==> config.mk <==
export PLATFORM = ihp-sg13g2
export DESIGN_NAME = mipi_lane_hs_tx_sequencer_flat
export DESIGN_NICKNAME = d
export VERILOG_FILES = /design/src/rtl/mipi_lane_hs_tx_sequencer_if.sv /design/src/rtl/mipi_lane_hs_tx_sequencer.sv /design/src/flat_wrapper.sv
export SDC_FILE = /design/constraint.sdc
export NUM_CORES = 1
export LEC_CHECK = 0
export ABC_AREA = 1
export BUFFER_PORTS_ARGS = -buffer_cell sg13g2_buf_1
export CAP_MARGIN = 40
export CORE_MARGIN = 30
export CORE_UTILIZATION = 56
export CTS_CLUSTER_DIAMETER = 30
export CTS_CLUSTER_SIZE = 8
export DETAILED_ROUTE_END_ITERATION = 10
export PLACE_DENSITY = 0.94
export RECOVER_POWER = 25
export SYNTH_ARGS = -nofsm -noshare
export SYNTH_HDL_FRONTEND = slang
export SYNTH_SLANG_ARGS = --single-unit
==> constraint.sdc <==
create_clock -name sys_clk -period 3.6 [get_ports sys_clk]
set_clock_uncertainty 0.15 [all_clocks]
set_input_delay 0.72 -clock sys_clk [delete_from_list [all_inputs] [get_ports sys_clk]]
set_output_delay 0.72 -clock sys_clk [all_outputs]
set_load 0.03 [all_outputs]
==> src/rtl/mipi_lane_hs_tx_sequencer_if.sv <==
// Payload byte stream into the D-PHY lane sequencer (valid/ready, with end-of-burst marker).
`timescale 1ns/1ps
interface mipi_lane_hs_tx_sequencer_if;
    logic [7:0] s_data;
    logic       s_valid;
    logic       s_last;
    logic       s_ready;

    modport master (
        output s_data,
        output s_valid,
        output s_last,
        input  s_ready
    );

    modport slave (
        input  s_data,
        input  s_valid,
        input  s_last,
        output s_ready
    );
endinterface

==> src/rtl/mipi_lane_hs_tx_sequencer.sv <==
// Transmit sequencer for D-PHY data lane 0:
// LP11 -> LP01 -> LP00 -> HS-zero -> sync -> payload -> trail -> LP11.
// All outputs are registered, and a single 8-bit down-counter times every timed state.
// Optional EoT packet insertion before the trail: define MIPI_TX_EOTP_EN.
`timescale 1ns/1ps
module mipi_lane_hs_tx_sequencer #(
    parameter logic [7:0] T_LPX        = 8'd4,
    parameter logic [7:0] T_HS_PREPARE = 8'd3,
    parameter logic [7:0] T_HS_ZERO    = 8'd6,
    parameter logic [7:0] T_HS_TRAIL   = 8'd5,
    parameter logic [7:0] T_HS_EXIT    = 8'd4
) (
    input  logic                              sys_clk,
    input  logic                              sys_rst,
    mipi_lane_hs_tx_sequencer_if.slave        s_if,
    output logic [1:0]                        lp_lane_data0,
    output logic                              hs_oe,
    output logic [7:0]                        hs_data,
    output logic                              busy,
    output logic                              err_underrun
);

    typedef enum logic [3:0] {
        ST_IDLE,
        ST_RQST,
        ST_PREPARE,
        ST_ZERO,
        ST_SYNC,
        ST_DATA,
`ifdef MIPI_TX_EOTP_EN
        ST_EOTP,
`endif
        ST_TRAIL,
        ST_EXIT
    } state_t;

    localparam logic [7:0] SYNC_BYTE = 8'hB8;

`ifdef MIPI_TX_EOTP_EN
    // The burst tail begins with the 4-byte EoT packet; the counter indexes its bytes.
    localparam state_t     ST_TAIL   = ST_EOTP;
    localparam logic [7:0] TAIL_LOAD = 8'd3;

    function automatic logic [7:0] f_eotp_byte(input logic [7:0] cnt);
        logic [7:0] b;
        case (cnt)
            8'd3:       b = 8'h08;
            8'd2, 8'd1: b = 8'h0F;
            default:    b = 8'h01;
        endcase
        return b;
    endfunction
`else
    localparam state_t     ST_TAIL   = ST_TRAIL;
    localparam logic [7:0] TAIL_LOAD = T_HS_TRAIL - 8'd1;
`endif

    state_t     r_state;
    state_t     w_state_nxt;
    logic [7:0] r_cnt;
    logic [7:0] w_cnt_nxt;

    logic [1:0] r_lp;
    logic       r_hs_oe;
    logic [7:0] r_hs_data;
    logic       r_s_ready;
    logic       r_busy;
    logic       r_err;

    logic [1:0] w_lp_nxt;
    logic       w_hs_oe_nxt;
    logic [7:0] w_hs_data_nxt;
    logic       w_s_ready_nxt;
    logic       w_busy_nxt;
    logic       w_err_nxt;
    logic       w_accept;
    logic [7:0] w_trail_byte;

    assign w_accept     = s_if.s_valid & r_s_ready;
    // Trail is the inverse of the last bit put on the wire (bit 7, since the PHY sends LSB first).
    assign w_trail_byte = {8{~r_hs_data[7]}};

    // State and timing counter register.
    always_ff @(posedge sys_clk or posedge sys_rst) begin
        if (sys_rst) begin
            r_state <= ST_IDLE;
            r_cnt   <= '0;
        end else begin
            r_state <= w_state_nxt;
            r_cnt   <= w_cnt_nxt;
        end
    end

    // Next-state, counter reload and next output values.
    always_comb begin
        w_state_nxt   = r_state;
        w_cnt_nxt     = r_cnt;
        w_hs_data_nxt = r_hs_data;
        w_s_ready_nxt = 1'b0;
        w_err_nxt     = 1'b0;

        case (r_state)
            ST_IDLE: begin
                if (s_if.s_valid) begin
                    w_state_nxt   = ST_RQST;
                    w_cnt_nxt     = T_LPX - 8'd1;
                    w_hs_data_nxt = 8'h00;
                end
            end
            ST_RQST: begin
                if (r_cnt == '0) begin
                    w_state_nxt = ST_PREPARE;
                    w_cnt_nxt   = T_HS_PREPARE - 8'd1;
                end else begin
                    w_cnt_nxt = r_cnt - 8'd1;
                end
            end
            ST_PREPARE: begin
                if (r_cnt == '0) begin
                    w_state_nxt   = ST_ZERO;
                    w_cnt_nxt     = T_HS_ZERO - 8'd1;
                    w_hs_data_nxt = 8'h00;
                end else begin
                    w_cnt_nxt = r_cnt - 8'd1;
                end
            end
            ST_ZERO: begin
                if (r_cnt == '0) begin
                    w_state_nxt   = ST_SYNC;
                    w_cnt_nxt     = '0;
                    w_hs_data_nxt = SYNC_BYTE;
                    w_s_ready_nxt = 1'b1;
                end else begin
                    w_cnt_nxt = r_cnt - 8'd1;
                end
            end
            // SYNC and DATA share the payload handshake. With s_ready low in DATA the
            // final byte is on the wire; with s_ready high and no byte it is an underrun.
            ST_SYNC, ST_DATA: begin
                if (w_accept) begin
                    w_state_nxt   = ST_DATA;
                    w_hs_data_nxt = s_if.s_data;
                    w_s_ready_nxt = ~s_if.s_last;
                end else begin
                    w_state_nxt = ST_TAIL;
                    w_cnt_nxt   = TAIL_LOAD;
                    w_err_nxt   = r_s_ready;
`ifdef MIPI_TX_EOTP_EN
                    w_hs_data_nxt = f_eotp_byte(TAIL_LOAD);
`else
                    w_hs_data_nxt = w_trail_byte;
`endif
                end
            end
`ifdef MIPI_TX_EOTP_EN
            ST_EOTP: begin
                if (r_cnt == '0) begin
                    w_state_nxt   = ST_TRAIL;
                    w_cnt_nxt     = T_HS_TRAIL - 8'd1;
                    w_hs_data_nxt = w_trail_byte;
                end else begin
                    w_cnt_nxt     = r_cnt - 8'd1;
                    w_hs_data_nxt = f_eotp_byte(r_cnt - 8'd1);
                end
            end
`endif
            ST_TRAIL: begin
                if (r_cnt == '0) begin
                    w_state_nxt   = ST_EXIT;
                    w_cnt_nxt     = T_HS_EXIT - 8'd1;
                    w_hs_data_nxt = 8'h00;
                end else begin
                    w_cnt_nxt = r_cnt - 8'd1;
                end
            end
            ST_EXIT: begin
                if (r_cnt == '0) begin
                    w_state_nxt = ST_IDLE;
                    w_cnt_nxt   = '0;
                end else begin
                    w_cnt_nxt = r_cnt - 8'd1;
                end
            end
            default: begin
                w_state_nxt   = ST_IDLE;
                w_cnt_nxt     = '0;
                w_hs_data_nxt = 8'h00;
            end
        endcase

        case (w_state_nxt)
            ST_IDLE, ST_EXIT: w_lp_nxt = 2'b11;
            ST_RQST:          w_lp_nxt = 2'b01;
            default:          w_lp_nxt = 2'b00;
        endcase

        case (w_state_nxt)
            ST_IDLE, ST_RQST, ST_PREPARE, ST_EXIT: w_hs_oe_nxt = 1'b0;
            default:                               w_hs_oe_nxt = 1'b1;
        endcase

        w_busy_nxt = (w_state_nxt != ST_IDLE);
    end

    // Output registers, loaded from the values for the state being entered.
    always_ff @(posedge sys_clk or posedge sys_rst) begin
        if (sys_rst) begin
            r_lp      <= 2'b11;
            r_hs_oe   <= 1'b0;
            r_hs_data <= 8'h00;
            r_s_ready <= 1'b0;
            r_busy    <= 1'b0;
            r_err     <= 1'b0;
        end else begin
            r_lp      <= w_lp_nxt;
            r_hs_oe   <= w_hs_oe_nxt;
            r_hs_data <= w_hs_data_nxt;
            r_s_ready <= w_s_ready_nxt;
            r_busy    <= w_busy_nxt;
            r_err     <= w_err_nxt;
        end
    end

    assign lp_lane_data0 = r_lp;
    assign hs_oe         = r_hs_oe;
    assign hs_data       = r_hs_data;
    assign busy          = r_busy;
    assign err_underrun  = r_err;
    assign s_if.s_ready  = r_s_ready;

endmodule

==> src/flat_wrapper.sv <==
// flat-port wrapper written by rule: the top's interface ports become plain ports
module mipi_lane_hs_tx_sequencer_flat 
#(
    parameter logic [7:0] T_LPX        = 8'd4,
    parameter logic [7:0] T_HS_PREPARE = 8'd3,
    parameter logic [7:0] T_HS_ZERO    = 8'd6,
    parameter logic [7:0] T_HS_TRAIL   = 8'd5,
    parameter logic [7:0] T_HS_EXIT    = 8'd4
)
  (sys_clk, sys_rst, lp_lane_data0, hs_oe, hs_data, busy, err_underrun, s_if_s_data, s_if_s_valid, s_if_s_last, s_if_s_ready);
  mipi_lane_hs_tx_sequencer_if s_if_i ();
  input  logic sys_clk;
  input  logic sys_rst;
  output logic [1:0] lp_lane_data0;
  output logic hs_oe;
  output logic [7:0] hs_data;
  output logic busy;
  output logic err_underrun;
  input wire logic [$bits(s_if_i.s_data)-1:0] s_if_s_data;
  input wire logic [$bits(s_if_i.s_valid)-1:0] s_if_s_valid;
  input wire logic [$bits(s_if_i.s_last)-1:0] s_if_s_last;
  output wire logic [$bits(s_if_i.s_ready)-1:0] s_if_s_ready;
  assign s_if_i.s_data = s_if_s_data;
  assign s_if_i.s_valid = s_if_s_valid;
  assign s_if_i.s_last = s_if_s_last;
  assign s_if_s_ready = s_if_i.s_ready;
  mipi_lane_hs_tx_sequencer #(.T_LPX(T_LPX), .T_HS_PREPARE(T_HS_PREPARE), .T_HS_ZERO(T_HS_ZERO), .T_HS_TRAIL(T_HS_TRAIL), .T_HS_EXIT(T_HS_EXIT)) u_core (.sys_clk(sys_clk), .sys_rst(sys_rst), .s_if(s_if_i), .lp_lane_data0(lp_lane_data0), .hs_oe(hs_oe), .hs_data(hs_data), .busy(busy), .err_underrun(err_underrun));
endmodule
==> results of run 1 <==
==> cell usage in the layout (no fill, tap or decap) <==
cell and instances:
nand2_2 2, a22oi_1 4, a21oi_1 10, inv_2 1, nand3_1 9, nand2_1 33, xnor2_1 3, nor2_1 19
inv_1 33, dfrbpq_1 25, buf_2 5, nand2b_1 1, o21ai_1 14, and2_1 1, nor2_2 3, buf_1 30
nor3_2 1, a221oi_1 4, nor3_1 2, nor2b_1 3
==> layer usage <==
metal,GRT usage,part of all wire,up-vias
Metal1,-,-,619
Metal2,0.0937,0.53,537
Metal3,0.0649,0.44,38
Metal4,0,0.029,0
Metal5,0,0,-
==> per-stage QoR <==
stage	cells	utilization
final	203	0.632
after floorplan	167	-
after CTS	203	0.632
after detailed placement	195	0.617
after global routing	203	0.632
after global placement	195	0.617
==> cell type report <==
type                            instances  share of cell area
Sequential cell                        25               0.466
Multi-Input combinational cell        109               0.363
Timing Repair Buffer                   30              0.0828
Inverter                               31              0.0648
Clock buffer                            5              0.0172
Clock inverter                          3             0.00621
==> power groups by stage <==
stage / clock [uW] / combinational (uW) / sequential [uW]
after floorplan: 0 / 2.78 / 355
after global placement: 0 / 7.00 / 355
after detailed placement: 0 / 7.22 / 355
after CTS: 89.6 / 7.27 / 348
after global routing: 96.8 / 7.94 / 347
final: 87.2 / 7.21 / 348
==> worst max path at each step <==
stage                          from                       to  slack [ns]  cells past startpoint
CTS                 u_core.r_cnt[0]        u_core.hs_data[4]        1.79                     10
finish              u_core.r_cnt[0]        u_core.hs_data[4]        1.79                     10
floorplan              s_if_s_valid  u_core.lp_lane_data0[1]        2.02                      7
global route        u_core.r_cnt[0]        u_core.hs_data[5]        1.65                     10
global placement       s_if_s_valid  u_core.lp_lane_data0[1]        1.90                      8
detailed placement  u_core.r_cnt[0]        u_core.hs_data[4]        1.81                     10
==> state kept, by name, summed over array words and instances, names as in the netlist <==
signal	cells
u_core.hs_oe	1
u_core.r_cnt	8
u_core.busy	1
u_core.lp_lane_data0	2
u_core.s_if.s_ready	1
u_core.hs_data	8
u_core.r_state	3
u_core.err_underrun	1
==> cells by family after synthesis <==
family	after synthesis
compound gates	32
xor+xnor	3
buf+inv	33
flops	25
simple gates	74
==> worst register-to-register path: stages (launching register included) <==
cell and delay [ns]:
dfrbpq_1 0.23, nor2_2 0.10, nand3_1 0.17, nor3_2 0.18, nand3_1 0.30, nand2_2 0.09, inv_2 0.05, nor2_2 0.04
o21ai_1 0.11, buf_1 0.17, o21ai_1 0.11
==> impl_results.md, run 1 <==
- Flop pwr share: 0.787
- # port buffers: 25
- Peak supply drop: 1430 uV
- WL Metal3: 1920 um
- Core Region: 4160 um^2
- Ys Warns: 1
- Root Buffer: buf_2
- CP Buf/Inv Count: 2
- Hold slack final: approximately 0.15 ns
- Post-CTS sizing: 0
- Sequential share of the synthesized area: 0.515
- Synth top area share: 0.515
- Fill count: about 230
- Worst path cell trace: nor2_2, nand3_1, nor3_2, nand3_1, nand2_2, inv_2, nor2_2, o21ai_1, buf_1, o21ai_1
- Post-detail-place hpwl: 3510 um
- Final GP Congestion: 0.535
- Routed len/inst: 21.5 um
- Clk buf depth: 2
- Die Ht: 125 um
- WL Metal2: 2310 um
- Worst EP required: roughly 3.5 ns
- Leak: approximately 0.11 uW
- Layout cell share with drive strength beyond 1: 0.0591
- DRC viols: 0
- Clk network pwr share: 0.197
- DR pass1 iterations: 4
- Vias/cell: 5.88
- Fin. max-slew vios: 0
- Vias in the first global route: 1136
- Sw Share: 0.139
- Yosys reg bits: 25
- FF+latch area: around 1200 um^2
- Via count: roughly 1200
- Top cells by count, synth: nand2_1 (33), inv_1 (30), dfrbpq_1 (25)
- Clock sinks: 25
- Final TNS setup: 0 ns
- Power Total: 443 uW
- Initial antenna violation count: 0
- Simple-gate area share of the yosys netlist: 0.249
- First-pass GRT wire length: 6750 um
- Post-CTS Hold Fix Bufs: 0
- Cell area after layout: between 2000 and 3000 um^2
- Power Dens Cells: 168 nW/um^2
- GRT Residual Overflow: 0
- Die extent in x: 125 um
- Crit. End Element: flop
- Most numerous cell in the Yosys netlist: nand2_1
- Largest net degree at the start of global routing: 9
- Period Utilization, post-route: 0.504
- DRT Wirelength: roughly 4400 um
- Synth top area cells: dfrbpq_1 (51%), nand2_1 (10%), inv_1 (6.9%), nor2_1 (5.8%), o21ai_1 (5.3%)
- WS Path Type: reg -> reg
- Htree depth: 2
- Kind of cell adding the most delay to the critical path: simple AND/OR/NAND/NOR gates
- Maxcap violations: 0
- Hold path start: u_core.hs_data[4]
- Final WS setup: about 1.8 ns
- CTS tree: built
- Hold Path End: u_core.hs_data[4]
- Post-synthesis mux area share: 0
- Antenna Nets Post-Route: 0
- Netlist cell types: 19
- R2R cell count: 10
- Reg2Reg Setup Slack: around 1.8 ns
- FF-to-FF End: u_core.hs_data[4]
- Io pins: 26
- Internal power: around 380 uW
- # setup viols final: 0
- Avg Cell Area, Syn: 14.3 um^2
- Result of the run: finished clean
- XOR/XNOR share of the synthesized area: 0.0183
- Detail Route Metal4 WL: 125 um
- Max incr delay on CP: 0.30 ns
- Crit path time final: 1.81 ns
- Compound-Gate Fraction of Synth Area: 0.134
- TAP cells: 0
- Cell Rows: 17
- Area leader, netlist: dfrbpq_1
- Fin nets: 214
- Num CTS Buffers: 5
- Place WS: 1.81 ns
- Crit Path Max Fanout: 8
- Worst r2r src: u_core.r_cnt[0]
- FMAX: 551 MHz
- Combinational share of power: 0.016
- Largest family of logic cells by synthesized area: simple AND/OR/NAND/NOR gates
- RSZ-0062 raised after global routing: false
- Die ar.: roughly 16000 um^2
- Slew @ Worst Pin: 0.292 ns
- Setup repair bufs after CTS: 0
- Initial Utilization: 0.572
- Post-Syn Instances: 167
- Psw: between 60 and 70 uW
- Clock transition at path regs: 0.07 ns
- Placed cell area: 2570 um^2
- WHS Path Cells: 2
- Crit path DAT: between 1.5 and 2 ns
- Worst-Skew Late Latency: 0.21 ns
- Hold Path Class: reg -> reg
- Area of the multi-input gates: about 960 um^2
- CP max stage cell: nand3_1
- Max-fanout violation count: 0
- Ys flop type: dfrbpq_1
- Mapped Nets: 179
- Final Hold Viols: 0
- Starting DRT DRC Count: between 50 and 60
- Worst slew margin: 0.883
- Diode count: 0
- Gr usage total: 0.0388
- Cell Area, Synth: 2380 um^2
- Critical Path Start Type: flop
- Area grow syn2layout: 10.5%
Note: power is estimated with default switching activity, not from simulation.
==> inputs of run 2 (changes only) <==
--- a/config.mk
+++ b/config.mk
@@ -8,12 +8,13 @@
 export ABC_AREA = 1
 export BUFFER_PORTS_ARGS = -buffer_cell sg13g2_buf_1
 export CAP_MARGIN = 40
+export CORE_ASPECT_RATIO = 1.2
 export CORE_MARGIN = 30
-export CORE_UTILIZATION = 56
+export CORE_UTILIZATION = 49
 export CTS_CLUSTER_DIAMETER = 30
 export CTS_CLUSTER_SIZE = 8
 export DETAILED_ROUTE_END_ITERATION = 10
-export PLACE_DENSITY = 0.94
+export PLACE_DENSITY = 0.88
 export RECOVER_POWER = 25
 export SYNTH_ARGS = -nofsm -noshare
 export SYNTH_HDL_FRONTEND = slang
==> constraint.sdc (replaced) <==
create_clock -name sys_clk -period 1.55 [get_ports sys_clk]
set_clock_uncertainty 0.15 [all_clocks]
set_input_delay 0.31 -clock sys_clk [delete_from_list [all_inputs] [get_ports sys_clk]]
set_output_delay 0.31 -clock sys_clk [all_outputs]
set_load 0.03 [all_outputs]
==> run 2 against run 1 <==
Effect of this change: register-to-register slack lost 1.7 ns; via count is 2.2% higher; worst hold slack lost 0.045 ns; die area rose by 7.5%; routed wire length up 3.6%; utilization down 4.6 points; total power grew 150%; worst setup slack got worse by 1.7 ns; final cell count is 7.4% higher; critical path depth rose by 2; global-route usage down 0.24 points; critical path type unchanged; highest routed layer unchanged.
==> impl_results.md, run 2 (synthesis results as in run 1) <==
- Post-Place Cells: 203
- FF+latch area: 1230 um^2
- WP depth: 12
- Root Buffer: buf_4
- Worst path cell trace: nor2_2, nand3_1, nor3_2, buf_2, nand2_2, nor2_2, buf_2, nand2_2, nor2b_2, nand3_1, nand2_2, nor2_2
- Clk buf depth: 2
- FMAX: 666 MHz
- Layout cell share with drive strength beyond 1: 0.119
- RSZ-0062 raised after global routing: true
- WHS Path Cells: 2
- Max incr delay on CP: 0.20 ns
- Final Hold Viols: 0
- Most frequent cells in the layout: buf_1 (40), inv_1 (33), nand2_1 (29), dfrbpq_1 (23), nor2_1 (17)
- Power Total: between 1000 and 1500 uW
- Max-fanout violation count: 0
- Worst r2r src: u_core.r_cnt[0]
- GRT Residual Overflow: 0
- CTS tree: built
- Initial antenna violation count: 0
- Cell area after layout: approximately 2800 um^2
- Placed cell area: between 2000 and 3000 um^2
- Initial Utilization: 0.497
- Slew @ Worst Pin: 0.286 ns
- Die extent in x: 124 um
- Final GP Congestion: 0.525
- Period Utilization, post-route: 0.968
- WS Path Type: reg -> reg
- First-pass GRT wire length: 6820 um
- Gr usage total: 0.0365
- TAP cells: 0
- Post-CTS Hold Fix Bufs: 0
- Peak supply drop: 3260 uV
- CP max stage cell: dfrbpq_2
- Clock transition at path regs: 0.05 ns
- Diode count: 0
- # port buffers: 25
- # setup viols final: 0
- Num CTS Buffers: 5
- Leak: about 0.13 uW
- Htree depth: 2
- Final TNS setup: 0 ns
- CP Buf/Inv Count: 2
- Io pins: 26
- Critical Path Start Type: flop
- Antenna Nets Post-Route: 0
- Reg2Reg Setup Slack: between 0.04 and 0.05 ns
- Kind of cell adding the most delay to the critical path: simple AND/OR/NAND/NOR gates
- Routed len/inst: just over 20 um
- Vias in the first global route: 1145
- Crit path DAT: 1.43 ns
- Largest net degree at the start of global routing: 9
- Place WS: 0.0325 ns
- Crit path time final: 1.50 ns
- Result of the run: finished clean
- Clock sinks: 25
- Worst EP required: between 1 and 1.5 ns
- DRC viols: 0
- Worst slew margin: 0.886
- Final WS setup: between 0.04 and 0.05 ns
- DRT Wirelength: 4510 um
- Commonest non-fill, non-tap cell in the layout: buf_1
- Non-filler cells, final: 218
- Fin nets: 229
- Die Ht: 136 um
- Hold Path End: u_core.s_if.s_ready
- Fin. max-slew vios: 0
- Hold path start: s_if_s_last
- Fill count: 287
- R2R cell count: 12
- Cell Rows: 20
- Hold Path Class: in -> reg
- Area grow syn2layout: 17.8%
- Starting DRT DRC Count: between 60 and 70
- Core Region: approximately 4800 um^2
- Maxcap violations: 0
- Via count: between 1000 and 1500
- Post-detail-place hpwl: around 3400 um
- Area of the multi-input gates: slightly below 1000 um^2
- Vias/cell: 5.60
- Worst-Skew Late Latency: 0.19 ns
- DR pass1 iterations: 4
- Power Dens Cells: 390 nW/um^2
- Die ar.: roughly 17000 um^2
- Crit Path Max Fanout: 6
- Crit. End Element: flop
- FF-to-FF End: u_core.hs_oe
run 2: cell count changes in the layout (fill, tap and decap cells not counted), sizes merged:
cell / before / now
buf: 35 / 50
run 2: worst max-delay path by stage:
stage                    startpoint                       to  slack (ns)
floorplan           u_core.r_cnt[0]        u_core.hs_data[3]        0.13
detailed placement  u_core.r_cnt[0]             u_core.hs_oe        0.03
CTS                 u_core.r_cnt[0]             u_core.hs_oe        0.03
global placement    u_core.r_cnt[0]  u_core.lp_lane_data0[1]        0.08
global route        u_core.r_cnt[1]  u_core.lp_lane_data0[1]       -0.04
finish              u_core.r_cnt[0]             u_core.hs_oe        0.05
run 2: where the power goes:
group | switching [uW] | internal (uW)
clock | 137 | 125
sequential | 0 | 816
combinational | 10.9 | 5.74
run 2: per-stage QoR:
step / hold WS (ns) / utilization
2_1_floorplan: 0.120 / -
3_3_place_gp: 0.131 / 0.550
3_5_place_dp: 0.135 / 0.550
4_1_cts: 0.101 / 0.569
5_1_grt: 0.101 / 0.586
6_report: 0.106 / 0.586
run 2: repair_timing:
action	4_1_cts	5_1_grt
setup endpoints to repair	0	12
setup buffers	0	7
resized for setup	0	13
run 2: layout make-up:
cell class,instances,share of cell area
flip-flops and latches,25,0.438
multi-input cells,109,0.350
repair buffers,45,0.120
inverters,31,0.0608
clock buffers,5,0.0259
clock inverters,3,0.00582
run 2: layer usage:
metal / vias to the layer above / routed length [um] / track usage
Metal5: - / 0 / 0
Metal4: 0 / 319 / 0
Metal3: 47 / 1950 / 0.0577
Metal2: 518 / 2240 / 0.0931
Metal1: 655 / - / -
run 2: worst register-to-register path: stages (launching register included):
cell	delay, ns
dfrbpq_2	0.20
nor2_2	0.08
nand3_1	0.14
nor3_2	0.12
buf_2	0.11
nand2_2	0.06
nor2_2	0.13
buf_2	0.12
nand2_2	0.04
nor2b_2	0.09
nand3_1	0.04
nand2_2	0.06
nor2_2	0.04
==> inputs of run 3 (changes only) <==
--- a/config.mk
+++ b/config.mk
@@ -6,15 +6,14 @@
 export NUM_CORES = 1
 export LEC_CHECK = 0
 export ABC_AREA = 1
-export BUFFER_PORTS_ARGS = -buffer_cell sg13g2_buf_1
 export CAP_MARGIN = 40
-export CORE_ASPECT_RATIO = 1.2
 export CORE_MARGIN = 30
-export CORE_UTILIZATION = 49
+export CORE_UTILIZATION = 55
 export CTS_CLUSTER_DIAMETER = 30
 export CTS_CLUSTER_SIZE = 8
 export DETAILED_ROUTE_END_ITERATION = 10
-export PLACE_DENSITY = 0.88
+export DONT_BUFFER_PORTS = 1
+export PLACE_DENSITY = 0.89
 export RECOVER_POWER = 25
 export SYNTH_ARGS = -nofsm -noshare
 export SYNTH_HDL_FRONTEND = slang
==> run 3 against run 2 <==
Effect of this change: via count fell by 1.6%; final cell count fell by 12%; critical endpoint is now u_core.hs_data[6]; die area fell by 6.1%; critical path depth fell by 1.
==> impl_results.md, run 3 (synthesis results as in run 1) <==
- Largest net degree at the start of global routing: 9
- Hold Path End: u_core.s_if.s_ready
- Initial antenna violation count: 0
- Die extent in x: 126 um
- GRT Residual Overflow: 0
- Fin nets: 203
- Io pins: 26
- WHS Path Cells: 1
- Fin. max-slew vios: 0
- TAP cells: 0
- # port buffers: 0
- Antenna Nets Post-Route: 0
- Die ar.: 15800 um^2
- Slew @ Worst Pin: approximately 0.30 ns
- Critical Path Start Type: flop
- DRT Wirelength: 4640 um
- Clock sinks: 25
- Root Buffer: buf_2
- R2R cell count: 11
- CTS tree: built
- FMAX: a little under 700 MHz
- Core Region: ~4200 um^2
- DR pass1 iterations: 4
- Power Total: between 1000 and 1500 uW
- Final Hold Viols: 0
- Most frequent cells in the layout: inv_1 (33), nand2_1 (28), dfrbpq_1 (23), nor2_1 (16), buf_1 (15)
- Crit Path Max Fanout: 4
- First-pass GRT wire length: 6880 um
- Num CTS Buffers: 5
- Commonest non-fill, non-tap cell in the layout: inv_1
- Worst EP required: 1.49 ns
- # setup viols final: 0
- Vias in the first global route: 1094
- Hold path start: s_if_s_last
- DRC viols: 0
- FF-to-FF End: u_core.hs_data[6]
- Peak supply drop: about 3100 uV
- Result of the run: finished clean
- Die Ht: 126 um
- Diode count: 0
- Post-Place Cells: 174
- WL Metal2: 2420 um
- Non-filler cells, final: 192
- Post-CTS Hold Fix Bufs: 0
- Vias/cell: 6.26
- Final GP Congestion: 0.535
- Worst r2r src: u_core.r_cnt[1]
- Post-detail-place hpwl: around 3600 um
- WL Metal3: 1930 um
- Htree depth: 2
- Crit path time final: 1.48 ns
- Starting DRT DRC Count: 84
- Initial Utilization: 0.567
- Power Dens Cells: 393 nW/um^2
- Gr usage total: 0.0397
- Detail Route Metal4 WL: 288 um
- Clock transition at path regs: 0.07 ns
- Routed len/inst: 24.2 um
- Hold Path Class: in -> reg
- Reg2Reg Setup Slack: 0.07 ns
- Maxcap violations: 0
- Worst slew margin: 0.880
- Clk buf depth: 2
- Leak: 0.110 uW
- Crit path DAT: 1.43 ns
- Period Utilization, post-route: 0.957
- Cell Rows: 17
- Area grow syn2layout: 9.30%
- Worst-Skew Late Latency: 0.20 ns
- Layout cell share with drive strength beyond 1: 0.141
- Via count: 1201
- Max-fanout violation count: 0
- Crit. End Element: flop
- WS Path Type: reg -> reg
- RSZ-0062 raised after global routing: true
[run 3: where the power goes]
| group | internal (uW) | switching [uW] | total (uW) |
|---|---|---|---|
| clock network | 70.6 | 131 | 202 |
| logic | 1.64 | 8.77 | 10.4 |
| registers | 810 | 0 | 810 |
| total | 883 | 140 | 1020 |
[run 3: worst max path at each step]
stage	slack (ns)	depth (start not counted)	endpoint	from
floorplan	0.13	11	u_core.hs_data[3]	u_core.r_cnt[0]
global placement	0.11	10	u_core.lp_lane_data0[1]	u_core.r_cnt[0]
detailed placement	0.04	10	u_core.hs_data[4]	u_core.r_cnt[0]
CTS	0.02	10	u_core.hs_data[4]	u_core.r_cnt[0]
global route	-0.04	11	u_core.hs_data[7]	u_core.r_cnt[1]
finish	0.07	11	u_core.hs_data[6]	u_core.r_cnt[1]
[run 3: per-layer routing]
metal | global-route usage | vias to the layer above | share of wire
Metal4 | 0.00117 | 0 | 0.062
Metal1 | - | 599 | -
Metal3 | 0.0621 | 61 | 0.42
Metal2 | 0.100 | 541 | 0.52
Metal5 | 0 | - | 0
[run 3: critical path, cell delays in order (launching register included)]
cell,delay (ns)
dfrbpq_2,0.20
nor2_2,0.08
nand3_1,0.12
nor3_2,0.15
nand3_1,0.19
nand2_2,0.07
inv_2,0.04
nor2_2,0.05
o21ai_1,0.09
buf_2,0.12
nand2_1,0.04
nand2_1,0.06
[run 3: cell type report]
type	instances	area [um^2]
multi-input cells	109	991
clock inverters	3	16.3
repair buffers	19	151
flip-flops and latches	25	1230
clock buffers	5	45.4
fillers	230	1590
inverters	31	171
[run 3: repair_timing]
| item | CTS | global route |
|---|---|---|
| setup buffers | 0 | 10 |
| endpoints found under the hold margin | 0 | 0 |
| resized for setup | 0 | 12 |
| endpoints found under the setup margin | 0 | 12 |
[run 3: per-stage QoR]
stage | setup TNS (ns) | worst slack, ns | instance area (um^2) | utilization | hold slack [ns]
after floorplan | 0 | 0.131 | 2380 | - | 0.120
after global placement | 0 | 0.109 | 2430 | 0.580 | 0.142
after detailed placement | 0 | 0.0446 | 2430 | 0.580 | 0.144
after CTS | 0 | 0.0233 | 2490 | 0.595 | 0.0276
after global routing | -0.375 | -0.0430 | 2600 | 0.620 | 0.00896
final | 0 | 0.0661 | 2600 | 0.620 | 0.0349
